## config.mk

```make
export PLATFORM = asap7
export DESIGN_NAME = apb_timer_flat
export DESIGN_NICKNAME = d
export VERILOG_FILES = /design/src/rtl/apb_timer_if.sv /design/src/rtl/apb_timer.sv /design/src/flat_wrapper.sv
export SDC_FILE = /design/constraint.sdc
export NUM_CORES = 1
export LEC_CHECK = 0
export BUFFER_PORTS_ARGS = -buffer_cell BUFx2_ASAP7_75t_R
export CAP_MARGIN = 10
export CORE_UTILIZATION = 63
export CORNER = TC
export CTS_CLUSTER_DIAMETER = 50
export DETAILED_ROUTE_END_ITERATION = 7
export PLACE_DENSITY = 0.84
export SYNTH_ARGS = -nofsm -noshare
export SYNTH_HDL_FRONTEND = slang
export SYNTH_SLANG_ARGS = --single-unit
```

## constraint.sdc

```tcl
# times in ps, capacitances in fF
create_clock -name clk -period 840 [get_ports clk]
set_input_delay 252 -clock clk [delete_from_list [all_inputs] [get_ports clk]]
set_output_delay 252 -clock clk [all_outputs]
set_load 1 [all_outputs]
```

## src/rtl/apb_timer_if.sv

```systemverilog
// APB bus bundle between the core's APB master and the apb_timer responder.
// Signal names follow the APB protocol; clk/rst_n stay outside the interface.
interface apb_timer_if;
    logic        PSEL;
    logic        PENABLE;
    logic        PWRITE;
    logic [31:0] PADDR;
    logic [31:0] PWDATA;
    logic [31:0] PRDATA;
    logic        PREADY;

    modport master (
        output PSEL, PENABLE, PWRITE, PADDR, PWDATA,
        input  PRDATA, PREADY
    );

    modport slave (
        input  PSEL, PENABLE, PWRITE, PADDR, PWDATA,
        output PRDATA, PREADY
    );
endinterface

```

## src/rtl/apb_timer.sv

```systemverilog
// APB responder: 32-bit down-counting timer with level interrupt and configurable wait states.
// Optional prescaler register at offset 0x10 is built when APB_TIMER_PRESCALE_EN is defined.
module apb_timer #(
    parameter logic [31:0] BASE_ADDR   = 32'h4000_0000,
    parameter int unsigned WAIT_STATES = 1
) (
    input  logic        clk,
    input  logic        rst_n,
    apb_timer_if.slave  bus,
    output logic        irq
);
    localparam logic [3:0] WS = 4'(WAIT_STATES);

    logic        sel, setup, access, pready, wr;
    logic        wr_ctrl, wr_load, wr_status;
    logic [2:0]  idx;
    logic [3:0]  wait_cnt;
    logic [31:0] prdata, rdata;
    logic [2:0]  ctrl;
    logic [31:0] load, count;
    logic        expired;
    logic        strobe, tick, expire;
    logic        unused_addr_bits;

    assign unused_addr_bits = &{1'b0, bus.PADDR[1:0]};

    assign idx    = bus.PADDR[4:2];
    assign sel    = bus.PSEL && (bus.PADDR[31:5] == BASE_ADDR[31:5]);
    assign setup  = sel && !bus.PENABLE;
    assign access = sel && bus.PENABLE;
    // Gated by rst_n so a transfer caught mid-ACCESS by reset never completes.
    assign pready = rst_n && access && (wait_cnt == WS);
    assign wr     = pready && bus.PWRITE;

    assign wr_ctrl   = wr && (idx == 3'd0);
    assign wr_load   = wr && (idx == 3'd1);
    assign wr_status = wr && (idx == 3'd3);

    assign bus.PREADY = pready;
    assign bus.PRDATA = prdata;
    assign irq        = expired && ctrl[2];

`ifdef APB_TIMER_PRESCALE_EN
    logic        wr_presc;
    logic [15:0] prescale, presc_cnt;

    assign wr_presc = wr && (idx == 3'd4);
    assign strobe   = (presc_cnt == prescale);

    always_ff @(posedge clk or negedge rst_n) begin
        if (!rst_n) begin
            prescale  <= '0;
            presc_cnt <= '0;
        end else begin
            if (wr_presc)
                prescale <= bus.PWDATA[15:0];
            if (!ctrl[0] || wr_presc || wr_load || strobe)
                presc_cnt <= '0;
            else
                presc_cnt <= presc_cnt + 16'd1;
        end
    end
`else
    assign strobe = 1'b1;
`endif

    always_comb begin
        rdata = '0;
        case (idx)
            3'd0: rdata = {29'd0, ctrl};
            3'd1: rdata = load;
            3'd2: rdata = count;
            3'd3: rdata = {31'd0, expired};
`ifdef APB_TIMER_PRESCALE_EN
            3'd4: rdata = {16'd0, prescale};
`endif
            default: rdata = '0;
        endcase
    end

    always_ff @(posedge clk or negedge rst_n) begin
        if (!rst_n) begin
            wait_cnt <= '0;
            prdata   <= '0;
        end else if (setup) begin
            wait_cnt <= '0;
            if (!bus.PWRITE)
                prdata <= rdata;
        end else if (access && !pready) begin
            wait_cnt <= wait_cnt + 4'd1;
        end
    end

    // A LOAD write or a CTRL write that clears EN suppresses this edge's tick.
    assign tick   = ctrl[0] && strobe && !wr_load && !(wr_ctrl && !bus.PWDATA[0]);
    assign expire = tick && (count == 32'd0);

    always_ff @(posedge clk or negedge rst_n) begin
        if (!rst_n) begin
            ctrl    <= '0;
            load    <= '0;
            count   <= '0;
            expired <= 1'b0;
        end else begin
            if (wr_load) begin
                load  <= bus.PWDATA;
                count <= bus.PWDATA;
            end else if (tick) begin
                if (count != 32'd0)
                    count <= count - 32'd1;
                else if (ctrl[1])
                    count <= load;
            end

            if (wr_ctrl)
                ctrl <= bus.PWDATA[2:0];
            else if (expire && !ctrl[1])
                ctrl[0] <= 1'b0;

            if (expire)
                expired <= 1'b1;
            else if (wr_status && bus.PWDATA[0])
                expired <= 1'b0;
        end
    end
endmodule
```

## src/flat_wrapper.sv

```systemverilog
// flat-port wrapper written by rule: the top's interface ports become plain ports
module apb_timer_flat 
#(
    parameter logic [31:0] BASE_ADDR   = 32'h4000_0000,
    parameter int unsigned WAIT_STATES = 1
)
  (clk, rst_n, irq, bus_PSEL, bus_PENABLE, bus_PWRITE, bus_PADDR, bus_PWDATA, bus_PRDATA, bus_PREADY);
  apb_timer_if bus_i ();
  input  logic clk;
  input  logic rst_n;
  output logic irq;
  input wire logic [$bits(bus_i.PSEL)-1:0] bus_PSEL;
  input wire logic [$bits(bus_i.PENABLE)-1:0] bus_PENABLE;
  input wire logic [$bits(bus_i.PWRITE)-1:0] bus_PWRITE;
  input wire logic [$bits(bus_i.PADDR)-1:0] bus_PADDR;
  input wire logic [$bits(bus_i.PWDATA)-1:0] bus_PWDATA;
  output wire logic [$bits(bus_i.PRDATA)-1:0] bus_PRDATA;
  output wire logic [$bits(bus_i.PREADY)-1:0] bus_PREADY;
  assign bus_i.PSEL = bus_PSEL;
  assign bus_i.PENABLE = bus_PENABLE;
  assign bus_i.PWRITE = bus_PWRITE;
  assign bus_i.PADDR = bus_PADDR;
  assign bus_i.PWDATA = bus_PWDATA;
  assign bus_PRDATA = bus_i.PRDATA;
  assign bus_PREADY = bus_i.PREADY;
  apb_timer #(.BASE_ADDR(BASE_ADDR), .WAIT_STATES(WAIT_STATES)) u_core (.clk(clk), .rst_n(rst_n), .bus(bus_i), .irq(irq));
endmodule
```

* Yosys cells after proc, flatten, opt, wreduce, memory -nomap -nowiden
Index checks and enable logic that the tools add are counted.
** Storage, ports and cells
- Output and inout port bits :: 34
- Word-level logic and storage cells :: 59
- Flip-flop bits (word level) :: 104
** Cells by class
- Bitwise gates (word level) :: 1
- Reduce and logical (&&, ||, !) cells :: 33
- Add/subtract/negate cells :: 2
- Eq/ne operators :: 5
- Mux-type cells :: 11
** Operators with widths (number)
- two-way mux 32 bit :: 4
- one-hot mux 32 bit (4 select lines) :: 1
- zero test 32 bit :: 1
- nonzero test 32 bit :: 1
- subtractor 32 x 1 -> 32 bit (second input constant) :: 1
- == test 27 x 26 -> 1 bit (second input constant) :: 1
- logical AND 1 bit :: 17
- two-way mux 4 bit :: 2
- nonzero test 2 bit :: 4
- == test 3 x 2 -> 1 bit (second input constant) :: 2
- zero test 1 bit :: 6
- adder 4 x 1 -> 4 bit (second input constant) :: 1
- == test 4 x 1 -> 1 bit (second input constant) :: 1
- two-way mux 1 bit :: 4
- AND reduction 2 bit :: 2
- == test 3 x 1 -> 1 bit (second input constant) :: 1
- zero test 3 bit :: 1
- nonzero test 3 bit :: 1
- inverter 1 bit :: 1

* Longest topological paths before layout
Gate-level depths: netlist (run 1).
- Word-level depth :: 14
- Depth in mapped cells :: 9
- Gate-level depth less buffers :: 7

* Least setup slack after synthesis (run 1)
OpenSTA, ideal clock, no wires.
- Kind :: in2out
- From :: input port bus_PADDR[20]
- To :: output port bus_PREADY
- Cell stages on the path :: 6
- Buffers on the path :: 2
- Slack :: 143.1 ps
- Arrival time :: 444.9 ps
- Cells stage by stage :: OR4x1 OR5x1 OR4x1 BUFx6f BUFx2 NOR2x1
** On the way
- Longest elaborated chain between the ends :: 5
** RTL lines
- start, declared :: RTL line flat_wrapper.sv:15 : input wire logic [$bits(bus_i.PADDR)-1:0] bus_PADDR;
- == test 27 x 26 -> 1 bit :: RTL line apb_timer.sv:28 : assign sel = bus.PSEL && (bus.PADDR[31:5] == BASE_ADDR[31:5]);
- logical AND 1 bit :: RTL line apb_timer.sv:28
- logical AND 1 bit :: RTL line apb_timer.sv:30 : assign access = sel && bus.PENABLE;
- logical AND 1 bit (2 in a row) :: RTL line apb_timer.sv:32 : assign pready = rst_n && access && (wait_cnt == WS);
- end, declared :: RTL line flat_wrapper.sv:18 : output wire logic [$bits(bus_i.PREADY)-1:0] bus_PREADY;
No other way between the ends.

* Final worst setup path (run 1)
Same ends and word-level chain as after synthesis.

==> flow_summary.yaml, run 1 <==
sta:
  fin_tns_setup_ps: 0
  slew_viol_final: 0
  slew_headroom_pct: 28.8
  fin_crit_ps: 675
  fin_crit_sh_pct: 80.3
  worstMarginPinSlew_ps: 228
  hold_slack_ps: 56.0
  max_freq_mhz: 1480
  hold_viol: 0
  rsz0062_at_grt: "no"
  fin_skew_ps: 5.52
  setup_viol_count_final: 0
grt:
  grt_pass1_vias: 6322
  grt_max_degree: 54
  grt_usage_pct: 12.6
  grt_pass1_wl_um: 3170
  overflow: 0
routing:
  wl_per_cell_um: 2.24
  drc: 0
  first_pass_iters: 4
  via_per_inst: 7.70
  wl_um: 1990
  antenna_left: 0
  vias: 6841
  drt-initial-drc-count: 226
critical_path:
  r2r_slack_ps: 327
  worstSetupPathType: "in -> out"
  path_cells: "BUFx2, OR4x1, OR5x1, OR4x1, NOR2x1, BUFx2"
  critPathArrivalTime_ps: 423
  startpoint_type: "input port"
  slowest_stage: "OR5x1"
  worst_setup_path_end_kind: "primary output"
  path_buf_inv: 2
  cpPeakStageDelay_ps: 47
  critPathTopFamily: "simple AND/OR/NAND/NOR gates"
  cp_max_fo: 2
  critical_path_required_ps: 588
synthesis:
  ys_seq_area_share_pct: 43.5
  synthDistinctLibCells: 45
  postSynthCellCount: 615
  yosys-top-cells-area: "DFFASRHQNx1 44%, AOI21x1 7.0%, OA211x2 4.9%"
  async_reset_ff_share_pct: 100
  synth_warnings: 1
  synth_area_leader_cell: "DFFASRHQNx1"
  syn_avg_cell_area_sq_um: 0.147
  synth_top_area_share_pct: 43.5
  synth.ff_latch_count: 104
  ys.flop_type: "DFFASRHQNx1"
  synth_area_sq_um: 90.6
cts:
  cts_root_buf: "BUFx4"
  hold_buffers: 0
  path_clk_slew_ps: 31
  clock_sinks: 104
  cts_buffers: 9
  htreeDepth: 3
  clock_path_buffers: 2
  post_cts_resized: 0
  cts_tree: "done"
  clk_latency_ps: 68
  postCtsSetupBuffers: 0
status:
  status: "finished, final reports clean"
floorplanning:
  die_x_um: 14.0
  coreArea_sq_um: 142
  rows: 44
  die_h_um: 14.0
  ioPinCount: 103
  die-area_sq_um: 196
  initial_core_util_pct: 63.9
cells_and_area:
  layout_common_cells: "104 x DFFASRHQNx1, 104 x TIEHIx1, 99 x BUFx2"
  drive_gt1_share_pct: 34.6
  final_util_pct: 73.1
  diodes: 0
  fin_nets: 866
  fillers: 710
  area_delta_synth_final_pct: 14.4
pwr:
  p_leak_uw: 0.0904
  pwr_density_cell_nw_per_um2: 2080
  peakVddDrop_mv: 0.936
placed_design:
  detailed_place_hpwl_um: 1380
  io_buffers: 100
  routabilityCongestion: 0.590
job:
  max-cap-violations: 0
worst_hold_path:
  worstHoldPathType: "reg -> reg"
==> synth_stat cells, drive strengths merged (5+ instances only) <==
| library cell | count |
|---|---|
| OR2 | 34 |
| DFFASRHQN | 104 |
| OAI21 | 5 |
| AND2 | 14 |
| OR3 | 29 |
| OR4 | 11 |
| OA21 | 30 |
| OA22 | 7 |
| AOI21 | 54 |
| OA211 | 38 |
| XNOR2 | 11 |
| AOI221 | 7 |
| NOR2 | 16 |
| AO22 | 8 |
| NAND2 | 38 |
| AND4 | 21 |
| AND3 | 14 |
| BUF | 39 |
| INV | 61 |
| AND5 | 8 |
| AO21 | 33 |
| AO32 | 5 |
| XOR2 | 11 |
==> state kept, by name, indices dropped and copies added, names as in the netlist <==
register,cells
u_core.bus.PRDATA,32
u_core.count,32
u_core.load,32
u_core.wait_cnt,4
u_core.ctrl,3
u_core.expired,1
==> area by class of cell <==
cell class / count / area, sq um / area share [%]
Tie cell: 104 / 4.55 / 4.39
Inverter: 61 / 2.67 / 2.57
Multi-Input combinational cell: 410 / 44.9 / 43.3
Sequential cell: 104 / 39.4 / 38.0
Clock buffer: 11 / 1.33 / 1.28
Tap cell: 88 / 2.57 / 2.47
Timing Repair Buffer: 107 / 7.92 / 7.63
Clock inverter: 4 / 0.321 / 0.309
==> metrics by stage <==
stage                     power, uW  std cells  worst slack (ps)  cell area, sq um
after floorplan                 128        718               143              95.1
after global placement          137        874               167               102
after detailed placement        138        874               165               102
after CTS                       214        889               165               104
after global routing            220        889               161               104
final                           215        889               165               104
==> power breakdown <==
group	switching, uW	total, uW	internal, uW
Sequential	0.00000594	117	117
Combinational	11.0	17.1	5.99
Clock	50.1	81.6	31.5
==> cells by family (layout without fill, tap and decap cells) <==
kind of cell	Yosys count	after routing	synth area share [%]
buffers and inverters	100	183	6.87
xor gates and xnor gates	22	22	3.89
AOI/OAI and AO/OA	196	196	25.1
and+or+nand+nor	192	192	20.6
DFF	104	104	43.5
other	1	104	0.0483
==> path summary, 6_finish.rpt <==
check | start | end | cells past startpoint
setup / recovery | bus_PADDR[20] | bus_PREADY | 6
hold / removal | u_core.bus.PRDATA[28] | u_core.bus.PRDATA[28] | 1
setup reg to reg | u_core.count[17] | u_core.count[8] | 7
hold reg to reg | u_core.bus.PRDATA[28] | u_core.bus.PRDATA[28] | 1
max in group asynchronous | rst_n | u_core.count[17] | 3
min in group asynchronous | rst_n | u_core.bus.PRDATA[7] | 2
==> worst reg2reg max path, delay by kind of cell (launching register included) <==
family	cells	stage delay [ps]
flops	1	83
simple gates	6	395
compound gates	1	25
==> metal layers <==
metal | share of wire (%) | vias up | global-route usage, % | wire, um
M1 | - | 2434 | - | -
M2 | 33 | 3753 | 29.1 | 652
M3 | 50 | 596 | 26.1 | 997
M4 | 15 | 58 | 3.96 | 293
M5 | 2.2 | 0 | 2.61 | 44
M6 | 0 | 0 | 0 | 0
M7 | 0 | - | 0 | 0
No activity file was read; power rests on OpenSTA's default activity.
==> run 2: changes to the inputs <==
- CORE_UTILIZATION: 63 -> 58
- PLACE_DENSITY: 0.84 -> 0.78
- clock period: 840 -> 625 ps (I/O delays scaled with it)
==> flow_summary.yaml, run 2 (synthesized netlist as in run 1, its figures left out) <==
status:
  status: "finished, final reports clean"
cts:
  post_cts_resized: 0
  htreeDepth: 3
  cts_buffers: 9
  postCtsSetupBuffers: 0
  clk_latency_ps: 68
  hold_buffers: 0
  path_clk_slew_ps: 30
  cts_root_buf: "BUFx4"
  clock_path_buffers: 2
  cts_tree: "done"
  clock_sinks: 104
critical_path:
  critical_path_required_ps: 438
  worst_setup_path_end_kind: "primary output"
  startpoint_type: "input port"
  critPathArrivalTime_ps: 363
  reg2regPathDepth: 7
  critPathLaunch: "bus_PADDR[20]"
  r2r_start: "u_core.count[0]"
  r2r_slack_ps: 213
  reg2reg_to: "u_core.count[14]"
  worstSetupPathType: "in -> out"
  cp_max_fo: 2
floorplanning:
  die_x_um: 14.5
  ioPinCount: 103
  die-area_sq_um: 210
  initial_core_util_pct: 60.0
  coreArea_sq_um: 151
  rows: 45
  die_h_um: 14.5
pwr:
  internal_power_uw: 218
  p_leak_uw: 0.0925
  combPwrFrac_pct: 7.8
  pwr_density_cell_nw_per_um2: 2820
  p_sw_uw: 77.8
  seqPwrFrac_pct: 53.1
  power_frac_clock_pct: 39.1
  peakVddDrop_mv: 1.13
  switching_share_pct: 26.3
sta:
  fin_skew_ps: 5.12
  max_freq_mhz: 1820
  fin_tns_setup_ps: 0
  worstMarginPinSlew_ps: 193
  slew_viol_final: 0
  rsz0062_at_grt: "no"
  slew_headroom_pct: 39.8
  hold_viol: 0
  setup_viol_count_final: 0
  fin_crit_ps: 550
  fin_crit_sh_pct: 88.0
routing:
  wl_per_cell_um: 2.21
  drt-initial-drc-count: 176
  via_per_inst: 7.60
  antenna_left: 0
  first_pass_iters: 6
  drc: 0
  vias: 6845
  wl_um: 1990
worst_hold_path:
  hold_end: "u_core.bus.PRDATA[4]"
  worstHoldPathType: "reg -> reg"
  hold_depth: 1
  min-delay-start: "u_core.bus.PRDATA[4]"
placed_design:
  detailed_place_hpwl_um: 1430
  dpl_cell_area_sq_um: 103
  placedCellCount: 885
  routabilityCongestion: 0.571
  io_buffers: 100
cells_and_area:
  fin_nets: 875
  final_util_pct: 69.4
  diodes: 0
  multiInputGateArea_sq_um: 44.9
  area_delta_synth_final_pct: 15.6
  drive_gt1_share_pct: 35.4
  fin_area_sq_um: 105
  regArea_sq_um: 39.4
  instances_no_fill: 901
  layout_common_cells: "104 x DFFASRHQNx1, 104 x TIEHIx1, 101 x BUFx2"
  fillers: 787
grt:
  grt_usage_pct: 11.8
  grt_max_degree: 60
  overflow: 0
  grt_pass1_vias: 6468
  grt_pass1_wl_um: 3180
job:
  max-cap-violations: 0
==> run 2: cell types whose count changed in the layout (fill, tap and decap cells not counted), sizes merged <==
cell,before,now
INV,65,62
BUF,118,131
==> run 2: cell type report <==
| class | instances | share of cell area [%] |
|---|---|---|
| multi-input cells | 410 | 42.9 |
| inverters | 61 | 2.55 |
| clock inverters | 1 | 0.0835 |
| tie cells | 104 | 4.34 |
| flip-flops and latches | 104 | 37.6 |
| well taps | 90 | 2.50 |
| clock buffers | 15 | 1.71 |
| repair buffers | 116 | 8.31 |
==> run 2: stage by stage <==
stage               setup WS (ps)  power, uW  hold slack, ps
finish                       74.8        295            56.1
global route                 71.7        303            57.2
CTS                          76.3        296            55.9
detailed placement           68.9        185            57.2
global placement             74.8        185            57.1
floorplan                    57.1        172            54.7
==> run 2: how the worst max path moves through the flow <==
stage | end | cells after the start
after CTS | bus_PREADY | 6
after floorplan | bus_PREADY | 6
after global placement | u_core.count[12] | 9
final | bus_PREADY | 6
after detailed placement | u_core.count[0] | 9
after global routing | bus_PREADY | 6
==> run 2: routing by layer <==
metal / wire [um] / global-route usage (%)
M6: 0 / 0
M2: 636 / 26.7
M7: 0 / 0
M4: 303 / 4.00
M5: 65 / 3.67
M3: 984 / 23.5
==> run 2: worst max-delay path, cell delays in order <==
cell	delay, ps
BUFx2	15
OR4x1	38
OR5x1	49
OR4x1	40
NOR2x1	12
BUFx2	20
==> run 2: power by group through the flow <==
stage	Clock, uW	Combinational, uW	Sequential [uW]
floorplan	0	9.52	162
global placement	0	22.3	162
detailed placement	0	22.6	162
CTS	116	22.7	157
global route	122	24.4	157
finish	116	23.0	157
